File: src/rtl/sv_ram_ctrl.sv
// sv_ram_ctrl: valid/ready request front-end for a single-port RAM with a fixed read latency.
// Define SV_RAM_CTRL_STATS_EN to add the saturating wr_cnt/rd_cnt access counters.
module sv_ram_ctrl #(
  parameter int unsigned AW         = 8,
  parameter int unsigned DW         = 8,
  parameter int unsigned RD_LATENCY = 1
) (
  input  logic          clk,
  input  logic          rst_n,
  input  logic          req_valid,
  output logic          req_ready,
  input  logic          req_wr,
  input  logic [AW-1:0] req_addr,
  input  logic [DW-1:0] req_wdata,
  output logic          rsp_valid,
  input  logic          rsp_ready,
  output logic [DW-1:0] rsp_rdata,
  output logic [AW-1:0] ram_address,
  output logic [DW-1:0] ram_data_in,
  output logic          ram_cs,
  output logic          ram_wr,
  output logic          ram_rd,
  input  logic [DW-1:0] ram_data_out
`ifdef SV_RAM_CTRL_STATS_EN
  ,
  output logic [15:0]   wr_cnt,
  output logic [15:0]   rd_cnt
`endif
);

  localparam int unsigned LW = 4;   // latency counter covers RD_LATENCY 1..15
  localparam int unsigned SW = 16;

  typedef enum logic [2:0] {IDLE, WR, RD, WAIT, RESP} state_t;

  state_t        state_q;
  state_t        state_d;
  logic [LW-1:0] lat_q;
  logic          accept_c;
  logic          last_wait_c;

  assign req_ready   = (state_q == IDLE);
  assign accept_c    = req_valid & req_ready;
  assign last_wait_c = (state_q == WAIT) && (lat_q == LW'(1));

  // State register
  always_ff @(posedge clk or negedge rst_n) begin
    if (!rst_n) state_q <= IDLE;
    else        state_q <= state_d;
  end

  // Next-state decode
  always_comb begin
    state_d = state_q;
    unique case (state_q)
      IDLE: if (req_valid) state_d = req_wr ? WR : RD;
      WR:   state_d = IDLE;
      RD:   state_d = WAIT;
      WAIT: if (lat_q == LW'(1)) state_d = RESP;
      RESP: if (rsp_ready) state_d = IDLE;
      default: state_d = IDLE;
    endcase
  end

  // Strobes are registered from the next state so they line up with WR/RD exactly
  always_ff @(posedge clk or negedge rst_n) begin
    if (!rst_n) begin
      ram_cs <= 1'b0;
      ram_wr <= 1'b0;
      ram_rd <= 1'b0;
    end else begin
      ram_cs <= (state_d == WR) || (state_d == RD);
      ram_wr <= (state_d == WR);
      ram_rd <= (state_d == RD);
    end
  end

  // Request payload capture; held while idle
  always_ff @(posedge clk or negedge rst_n) begin
    if (!rst_n) begin
      ram_address <= '0;
      ram_data_in <= '0;
    end else if (accept_c) begin
      ram_address <= req_addr;
      if (req_wr) ram_data_in <= req_wdata;
    end
  end

  // Read latency counter
  always_ff @(posedge clk or negedge rst_n) begin
    if (!rst_n) begin
      lat_q <= '0;
    end else if (state_q == RD) begin
      lat_q <= LW'(RD_LATENCY);
    end else if (state_q == WAIT) begin
      lat_q <= lat_q - LW'(1);
    end
  end

  // Response channel; rsp_rdata holds its last capture after the handshake
  always_ff @(posedge clk or negedge rst_n) begin
    if (!rst_n) begin
      rsp_valid <= 1'b0;
      rsp_rdata <= '0;
    end else begin
      rsp_valid <= (state_d == RESP);
      if (last_wait_c) rsp_rdata <= ram_data_out;
    end
  end

`ifdef SV_RAM_CTRL_STATS_EN
  // Saturating access counters, one count per strobe cycle
  always_ff @(posedge clk or negedge rst_n) begin
    if (!rst_n) begin
      wr_cnt <= '0;
      rd_cnt <= '0;
    end else begin
      if (ram_wr && (wr_cnt != '1)) wr_cnt <= wr_cnt + SW'(1);
      if (ram_rd && (rd_cnt != '1)) rd_cnt <= rd_cnt + SW'(1);
    end
  end
`endif

endmodule

File: config.mk
export PLATFORM = asap7
export DESIGN_NAME = sv_ram_ctrl
export DESIGN_NICKNAME = d
export VERILOG_FILES = /design/src/rtl/sv_ram_ctrl.sv
export SDC_FILE = /design/constraint.sdc
export NUM_CORES = 1
export LEC_CHECK = 0
export BUFFER_PORTS_ARGS = -buffer_cell BUFx2_ASAP7_75t_R
export CAP_MARGIN = 25
export CELL_PAD_IN_SITES_DETAIL_PLACEMENT = 1
export CELL_PAD_IN_SITES_GLOBAL_PLACEMENT = 2
export CORE_UTILIZATION = 36
export CORNER = BC
export CTS_BUF_LIST = BUFx4_ASAP7_75t_R
export CTS_CLUSTER_DIAMETER = 20
export DETAILED_ROUTE_END_ITERATION = 10
export PLACE_DENSITY_LB_ADDON = 0.1
export SLEW_MARGIN = 20
export SYNTH_ARGS = -nofsm -noshare
export SYNTH_HDL_FRONTEND = slang
export SYNTH_SLANG_ARGS = --single-unit
File: constraint.sdc
# times in ps, capacitances in fF
create_clock -name clk -period 410 [get_ports clk]
set_input_delay 61.5 -clock clk [delete_from_list [all_inputs] [get_ports clk]]
set_output_delay 61.5 -clock clk [all_outputs]
set_load 2 [all_outputs]
==> flow_metrics.py, run 1 <==
metrics = {
    "clock_tree": {
        "clock_latency_ps": 40,
        "cts_setup_buffers": 0,
        "cts-htree-levels": 2,
        "cts_resized": 0,
        "cts_num_sinks": 34,
        "cts_hold_buf": 0,
        "clockBufferDepth": 2,
        "clk_pin_slew_worst_paths_ps": 14,
        "cts_buffers": 5,
        "cts_tree": "done",
        "root_buffer": "BUFx4",
    },
    "placed_design": {
        "place_congestion": 0.570,
        "postPlaceCellArea_um2": 28.7,
        "dp_slack_ps": 217,
        "dp_hpwl_um": 367,
        "io_buffers": 57,
        "place_inst": 287,
    },
    "power": {
        "p_leak_nw": 12.0,
        "power_frac_seq": 0.408,
        "p_sw_uw": 221,
        "ir_drop_v": 0.00266,
        "power_density_nw_per_um2": 19900,
        "switching_share": 0.380,
        "clock_power_share": 0.118,
        "intPower_uw": 361,
        "combPwrFrac": 0.474,
    },
    "yosys": {
        "synth_cells": 147,
        "syn_area_per_cell_um2": 0.152,
        "synth_area_um2": 22.4,
        "yosys_warnings": 1,
        "post_synth_num_cell_types": 24,
        "yosysSeqAreaShare": 0.576,
        "synth_seq_cells": 34,
    },
    "finish": {
        "syn2layout_area_growth_pct": 30.7,
        "nets": 267,
        "final_area_um2": 29.2,
        "antennaDiodeCount": 0,
        "layout-drive-gt1-share": 0.333,
        "fill_cells": 430,
        "layout.cells.non_filler": 293,
        "multiInputGateArea_um2": 7.03,
        "finish.utilization": 0.494,
        "seqCellArea_um2": 12.9,
    },
    "detailed_routing": {
        "ant_nets": 0,
        "drt_iter0_drc": 15,
        "wl_m3_um": 241,
        "wirelength_um": 474,
        "wl_m2_um": 163,
        "highest_layer": "M5",
        "wl_m4_um": 46,
        "drc_errors": 0,
        "avgViaCountPerCell": 5.38,
        "dr_total_vias": 1576,
        "drt-pass1-iter-count": 3,
        "wl_per_cell_um": 1.62,
    },
    "flow_run": {
        "max_cap_violations": 0,
    },
    "global_route": {
        "gr-usage-all-layers": 0.0619,
        "grt_max_degree": 35,
        "grt_first_pass_wirelength_um": 764,
        "gr-total-overflow": 0,
        "grt_pass1_vias": 1647,
    },
    "worst_setup_path": {
        "reg2reg_from": "rsp_valid",
        "r2r-end": "rsp_rdata[6]",
        "r2r_slack_ps": 210,
        "crit_required_ps": 349,
        "path_class": "register to output pin",
        "worstPathMaxFanout": 6,
        "worstRegToRegCells": 4,
        "crit_path_end_kind": "output pin",
        "critPathArrivalTime_ps": 146,
        "start_kind": "register",
    },
    "sta": {
        "finalMaxSlewViolations": 0,
        "hold_violations": 0,
        "setup_slack_ps": 202,
        "finalCriticalPeriod_ps": 208,
        "tightest_slew_ps": 113,
        "setup_tns_ps": 0,
        "rsz0062_at_grt": "no",
        "min_period_over_period": 0.507,
        "relSlewSlack": 0.647,
        "fmax_ghz": 4.81,
        "skew_ps": 1.68,
        "finalSetupViolations": 0,
    },
    "floorplanning": {
        "placementRows": 28,
        "die_width_um": 9.88,
        "core_region_area_um2": 59.2,
        "dieArea_um2": 97.7,
        "io_pins": 58,
        "start_util": 0.378,
        "die_y_um": 9.88,
    },
    "min_path": {
        "worstHoldStart": "req_addr[2]",
        "whs_endpoint": "ram_address[2]",
        "hold_class": "primary input to register",
        "hold_depth": 2,
    },
    "status": {
        "status": "complete, no violations",
    },
}
-- critical path, stage by stage, from the launching register on --
cell and delay (ps):
DFFASRHQNx1 61, AND3x4 29, BUFx2 16
-- power by group through the flow --
stage / Clock (mW) / Sequential (mW) / Combinational, mW
after floorplan: 0 / 0.232 / 0.224
after global placement: 0 / 0.239 / 0.272
after detailed placement: 0 / 0.241 / 0.277
after CTS: 0.0704 / 0.238 / 0.279
after global routing: 0.0729 / 0.240 / 0.290
final: 0.0685 / 0.237 / 0.276
-- cell families (layout without fill, tap and decap cells) --
logic type,count (synthesis),after routing,synth area share
buffers and inverters,39,96,0.108
other,1,34,0.00195
flip-flops,34,34,0.576
AND/OR/NAND/NOR,34,34,0.145
AO/OA/AOI/OAI,39,39,0.169
-- cell usage in the layout (no fill, tap or decap), types with 2 or more instances in the layout --
master / instances
INVx2: 2
AO21x1: 23
AND3x1: 14
BUFx4: 5
AND4x1: 2
INVx1: 31
DFFASRHQNx1: 34
NOR2x1: 11
TIEHIx1: 34
OAI22x1: 2
BUFx2: 57
OA21x2: 5
NAND2x1: 2
AO21x2: 6
-- area by class of cell --
type	instances	area share
Sequential cell	34	0.441
Multi-Input combinational cell	73	0.240
Timing Repair Buffer	57	0.142
Tap cell	56	0.0558
Inverter	33	0.0508
Tie cell	34	0.0508
Clock buffer	5	0.0174
Clock inverter	1	0.00199
-- layer usage --
metal | track usage | vias up
M7 | 0 | -
M6 | 0 | 0
M5 | 0.0237 | 0
M4 | 0.0364 | 33
M3 | 0.129 | 81
M2 | 0.113 | 851
M1 | - | 611
-- worst max path at each step --
stage,start,to,slack (ps),cells after the start
6_report,state_q[0],req_ready,202,2
4_1_cts,state_q[0],req_ready,202,2
3_5_place_dp,rsp_valid,rsp_rdata[6],217,4
2_1_floorplan,state_q[1],ram_data_in[7],251,5
5_1_grt,state_q[0],req_ready,198,2
3_3_place_gp,rsp_valid,rsp_rdata[6],222,4
-- per-stage QoR --
| stage | hold WS (ps) | power, mW |
|---|---|---|
| after global routing | 32.0 | 0.603 |
| after detailed placement | 45.3 | 0.518 |
| after floorplan | 41.6 | 0.456 |
| after global placement | 45.2 | 0.511 |
| final | 33.7 | 0.581 |
| after CTS | 32.7 | 0.587 |
-- sequential cells by signal (all words and copies together) (netlist names) --
signal	count
lat_q	4
ram_address	8
ram_cs	1
ram_data_in	8
ram_rd	1
ram_wr	1
rsp_rdata	8
rsp_valid	1
state_q	2
-- Yosys cell counts (all sizes together) --
library cell | n | area share
AO32 | 1 | 0.0052
AO21 | 29 | 0.12
NOR2 | 11 | 0.043
AND3 | 15 | 0.064
TIEHI | 1 | 0.0020
OAI21 | 1 | 0.0052
NAND2 | 3 | 0.014
OR3 | 1 | 0.0039
DFFASRHQN | 34 | 0.58
OAI22 | 2 | 0.013
AND4 | 2 | 0.0091
OR4 | 1 | 0.0046
OA21 | 5 | 0.023
AOI21 | 1 | 0.0052
BUF | 6 | 0.042
INV | 33 | 0.066
AND2 | 1 | 0.0065
No activity file was read; power rests on OpenSTA's default activity.
==> run 2: changes to the inputs <==
--- a/config.mk
+++ b/config.mk
@@ -9,7 +9,7 @@
 export CAP_MARGIN = 25
 export CELL_PAD_IN_SITES_DETAIL_PLACEMENT = 1
 export CELL_PAD_IN_SITES_GLOBAL_PLACEMENT = 2
-export CORE_UTILIZATION = 36
+export CORE_UTILIZATION = 34
 export CORNER = BC
 export CTS_BUF_LIST = BUFx4_ASAP7_75t_R
 export CTS_CLUSTER_DIAMETER = 20
==> constraint.sdc (replaced) <==
# times in ps, capacitances in fF
create_clock -name clk -period 200 [get_ports clk]
set_input_delay 30 -clock clk [delete_from_list [all_inputs] [get_ports clk]]
set_output_delay 30 -clock clk [all_outputs]
set_load 2 [all_outputs]
==> run 2 against run 1 <==
Effect of this change: sequential power is 100% higher; wire length is 2.3% higher; global-route usage is 0.071 points lower; cell count is 2.0% higher; flip-flop and latch count stayed put; via count is 0.51% lower; design area is 1.6% higher; critical endpoint is now rsp_rdata[4]; highest routed layer unchanged.
==> flow_metrics.py, run 2 (synthesis gave the netlist of run 1 again) <==
metrics = {
    "global_route": {
        "grt_util_m4": 0.0345,
        "grt_pass1_vias": 1687,
        "m3_usage": 0.128,
        "gr-usage-all-layers": 0.0612,
        "gr-total-overflow": 0,
        "grt_max_degree": 35,
        "grt-busiest-layer": "M3",
        "use_m2": 0.112,
        "grt_first_pass_wirelength_um": 776,
    },
    "floorplanning": {
        "die_y_um": 10.1,
        "start_util": 0.355,
        "placementRows": 29,
        "dieArea_um2": 102,
        "core_region_area_um2": 63.0,
        "die_width_um": 10.1,
        "io_pins": 58,
    },
    "detailed_routing": {
        "drt-pass1-iter-count": 3,
        "drt_iter0_drc": 24,
        "dr_total_vias": 1568,
        "wirelength_um": 485,
        "drc_errors": 0,
        "ant_nets": 0,
        "avgViaCountPerCell": 5.24,
        "wl_per_cell_um": 1.62,
    },
    "power": {
        "totalPowerFinal_mw": 1.23,
        "power_density_nw_per_um2": 41400,
        "ir_drop_v": 0.00573,
        "p_leak_nw": 12.3,
    },
    "finish": {
        "most-common-layout-cells": "BUFx2 (57), DFFASRHQNx1 (34), TIEHIx1 (34)",
        "syn2layout_area_growth_pct": 32.8,
        "antennaDiodeCount": 0,
        "layout-drive-gt1-share": 0.344,
        "multiInputGateArea_um2": 7.03,
        "final_common_cell": "BUFx2",
        "reg_top3": "ram_address: 8 flops, ram_data_in: 8 flops, rsp_rdata: 8 flops",
        "nets": 270,
        "fill_cells": 453,
        "seqCellArea_um2": 12.9,
    },
    "worst_setup_path": {
        "start_kind": "register",
        "slowest_stage": "DFFASRHQNx1",
        "crit_chain": "NOR2x1 > AND4x1 > NAND2x1 > AO21x2",
        "crit_path_end_kind": "register",
        "path_class": "register to register",
        "crit_required_ps": 227,
        "max_stage_delay_ps": 50,
        "critPathArrivalTime_ps": 202,
        "worstPathMaxFanout": 11,
        "r2r_slack_ps": 25,
    },
    "clock_tree": {
        "cts_buffers": 5,
        "cts_hold_buf": 0,
        "cts_tree": "done",
        "clock_latency_ps": 40,
        "cts-htree-levels": 2,
        "root_buffer": "BUFx4",
        "cts_setup_buffers": 0,
        "cts_resized": 0,
        "clk_pin_slew_worst_paths_ps": 15,
        "cts_num_sinks": 34,
        "clockBufferDepth": 2,
    },
    "sta": {
        "finalCriticalPeriod_ps": 175,
        "finalSetupViolations": 0,
        "setup_tns_ps": 0,
        "finalMaxSlewViolations": 0,
        "rsz0062_at_grt": "no",
        "skew_ps": 2.29,
        "relSlewSlack": 0.658,
        "fmax_ghz": 5.71,
        "hold_violations": 0,
        "min_period_over_period": 0.875,
        "tightest_slew_ps": 110,
    },
    "placed_design": {
        "dp_hpwl_um": 383,
        "io_buffers": 57,
        "place_congestion": 0.581,
    },
    "min_path": {
        "hold_class": "primary input to register",
    },
    "flow_run": {
        "max_cap_violations": 0,
    },
    "status": {
        "status": "complete, no violations",
    },
}
==> run 2: worst paths after layout <==
path / from / endpoint / cells past startpoint
min: req_addr[1] / ram_address[1] / 2
max reg2reg: state_q[0] / rsp_rdata[4] / 4
min reg2reg: lat_q[3] / lat_q[3] / 1
max: state_q[0] / rsp_rdata[4] / 4
max in group asynchronous: rst_n / ram_data_in[4] / 1
min in group asynchronous: rst_n / rsp_rdata[2] / 1
==> run 2: critical path, delay by kind of cell, from the launching register on <==
family           cells  cell delay [ps]
AND/OR/NAND/NOR      3               86
AO/OA/AOI/OAI        1               23
flip-flops           1               50
==> run 2: area by class of cell <==
type | instances | share of cell area
clock buffer | 7 | 0.0240
inverter | 33 | 0.0500
multi-input combinational | 73 | 0.237
sequential | 34 | 0.434
tap | 58 | 0.0569
tie | 34 | 0.0500
timing repair buffer | 60 | 0.149
==> run 2: layer usage <==
metal | vias up | routed length [um]
M7 | - | 0
M6 | 0 | 0
M5 | 0 | 24
M4 | 33 | 45
M3 | 90 | 254
M2 | 827 | 160
M1 | 618 | -
==> run 2: through the flow <==
step                instance area [um^2]  hold slack (ps)  setup slack (ps)   util  instances
finish                              29.7             1.92              25.0  0.472        299
global route                        29.7            0.482              19.4  0.472        299
CTS                                 29.7             1.18              24.5  0.472        299
detailed placement                  29.0             45.1              26.9  0.460        292
global placement                    29.0             44.7              30.1  0.460        292
floorplan                           23.8             13.1              41.2      -        180
==> run 2: power breakdown <==
part	total [mW]	switching, mW	leakage (nW)	internal (mW)
registers	0.478	0.0729	3.84	0.405
logic	0.589	0.304	7.95	0.285
clock network	0.162	0.0791	0.533	0.0834
total	1.23	0.456	12.3	0.774
==> run 3: changes to the inputs <==
--- a/config.mk
+++ b/config.mk
@@ -15,6 +15,7 @@
 export CTS_CLUSTER_DIAMETER = 20
 export DETAILED_ROUTE_END_ITERATION = 10
 export PLACE_DENSITY_LB_ADDON = 0.1
+export REMOVE_ABC_BUFFERS = 1
 export SLEW_MARGIN = 20
 export SYNTH_ARGS = -nofsm -noshare
 export SYNTH_HDL_FRONTEND = slang
==> run 3 against run 2 <==
Effect of this change: hold slack got worse by 0.073 ps; global-route usage fell by 0.16 points; clock power about the same; critical path type unchanged; largest power group unchanged.
==> flow_metrics.py, run 3 (synthesis gave the netlist of run 1 again) <==
metrics = {
    "worst_setup_path": {
        "critPathArrivalTime_ps": 209,
        "slowest_stage": "DFFASRHQNx1",
        "max_stage_delay_ps": 57,
        "worstRegToRegCells": 4,
        "path_class": "register to register",
        "worstPathMaxFanout": 11,
        "crit_path_end_kind": "register",
        "start_kind": "register",
        "crit_required_ps": 227,
        "crit_chain": "NOR2x1 > AND4x1 > NAND2x1 > AO21x2",
    },
    "floorplanning": {
        "start_util": 0.355,
        "placementRows": 29,
        "core_region_area_um2": 63.0,
        "io_pins": 58,
        "dieArea_um2": 102,
        "die_y_um": 10.1,
        "die_width_um": 10.1,
    },
    "detailed_routing": {
        "ant_nets": 0,
        "wirelength_um": 474,
        "drt-pass1-iter-count": 2,
        "dr_total_vias": 1605,
        "avgViaCountPerCell": 5.39,
        "wl_per_cell_um": 1.59,
        "drc_errors": 0,
        "drt_iter0_drc": 15,
    },
    "power": {
        "p_sw_uw": 458,
        "p_leak_nw": 12.3,
        "clock_power_share": 0.134,
        "switching_share": 0.371,
        "power_frac_seq": 0.391,
        "ir_drop_v": 0.00600,
        "combPwrFrac": 0.475,
        "intPower_uw": 775,
        "power_density_nw_per_um2": 41500,
    },
    "clock_tree": {
        "clock_latency_ps": 40,
        "cts_buffers": 5,
        "clockBufferDepth": 2,
        "cts_setup_buffers": 0,
        "cts_tree": "done",
        "clk_pin_slew_worst_paths_ps": 15,
        "root_buffer": "BUFx4",
        "cts_num_sinks": 34,
        "cts_hold_buf": 0,
        "cts-htree-levels": 2,
        "cts_resized": 0,
    },
    "sta": {
        "finalSetupViolations": 0,
        "relSlewSlack": 0.655,
        "fmax_ghz": 5.50,
        "setup_tns_ps": 0,
        "tightest_slew_ps": 110,
        "hold_violations": 0,
        "setup_slack_ps": 18.3,
        "rsz0062_at_grt": "no",
        "finalMaxSlewViolations": 0,
        "min_period_over_period": 0.908,
        "skew_ps": 2.04,
        "finalCriticalPeriod_ps": 182,
    },
    "status": {
        "status": "complete, no violations",
    },
    "finish": {
        "most-common-layout-cells": "BUFx2 (57), DFFASRHQNx1 (34), TIEHIx1 (34)",
        "reg_top3": "ram_address: 8 flops, ram_data_in: 8 flops, rsp_rdata: 8 flops",
        "syn2layout_area_growth_pct": 32.6,
        "nets": 269,
        "antennaDiodeCount": 0,
        "layout-drive-gt1-share": 0.342,
        "final_common_cell": "BUFx2",
        "fill_cells": 453,
    },
    "global_route": {
        "grt_first_pass_wirelength_um": 765,
        "grt_max_degree": 35,
        "gr-usage-all-layers": 0.0596,
        "gr-total-overflow": 0,
        "grt_pass1_vias": 1693,
    },
    "flow_run": {
        "max_cap_violations": 0,
    },
    "placed_design": {
        "place_congestion": 0.548,
        "dp_hpwl_um": 370,
        "dp_slack_ps": 21.0,
        "io_buffers": 57,
    },
    "min_path": {
        "hold_depth": 2,
        "hold_class": "primary input to register",
    },
}
[run 3: area by class of cell]
class	count	area, um^2	share of cell area
sequential	34	12.9	0.434
clock buffer	7	0.714	0.0241
multi-input combinational	73	7.03	0.237
tap	58	1.69	0.0570
inverter	33	1.49	0.0501
timing repair buffer	59	4.39	0.148
tie	34	1.49	0.0501
[run 3: worst paths after layout]
check	from	slack [ps]	end
min in group asynchronous	rst_n	6	ram_address[5]
max in group asynchronous	rst_n	170	rsp_rdata[2]
hold / removal	req_addr[1]	2	ram_address[1]
setup / recovery	lat_q[0]	18	rsp_rdata[3]
hold reg to reg	lat_q[3]	46	lat_q[3]
setup reg to reg	lat_q[0]	18	rsp_rdata[3]
[run 3: power by group through the flow]
| stage | logic, mW | clock network [mW] | registers, mW |
|---|---|---|---|
| 2_1_floorplan | 0.402 | 0 | 0.482 |
| 3_3_place_gp | 0.580 | 0 | 0.486 |
| 3_5_place_dp | 0.590 | 0 | 0.489 |
| 4_1_cts | 0.592 | 0.167 | 0.483 |
| 5_1_grt | 0.614 | 0.173 | 0.489 |
| 6_report | 0.586 | 0.165 | 0.482 |
[run 3: per-stage QoR]
step | instance area, um^2 | instances | utilization | hold slack (ps) | power [mW]
floorplan | 22.9 | 174 | - | 13.1 | 0.884
global placement | 29.0 | 291 | 0.460 | 44.8 | 1.07
detailed placement | 29.0 | 291 | 0.460 | 45.3 | 1.08
CTS | 29.7 | 298 | 0.471 | 1.02 | 1.24
global route | 29.7 | 298 | 0.471 | 0.373 | 1.28
finish | 29.7 | 298 | 0.471 | 1.84 | 1.23
[run 3: metal layers]
layer	track usage	wire length (um)	share of wire	vias to the layer above
M1	-	-	-	616
M3	0.128	238	0.50	92
M7	0	0	0	-
M6	0	0	0	0
M5	0.0249	27	0.057	0
M2	0.105	162	0.34	863
M4	0.0333	45	0.095	34
[run 3: worst max-delay path, delay by kind of cell, from the launching register on]
family          cells  cell delay, ps
flops               1              57
simple gates        3              87
compound gates      1              23
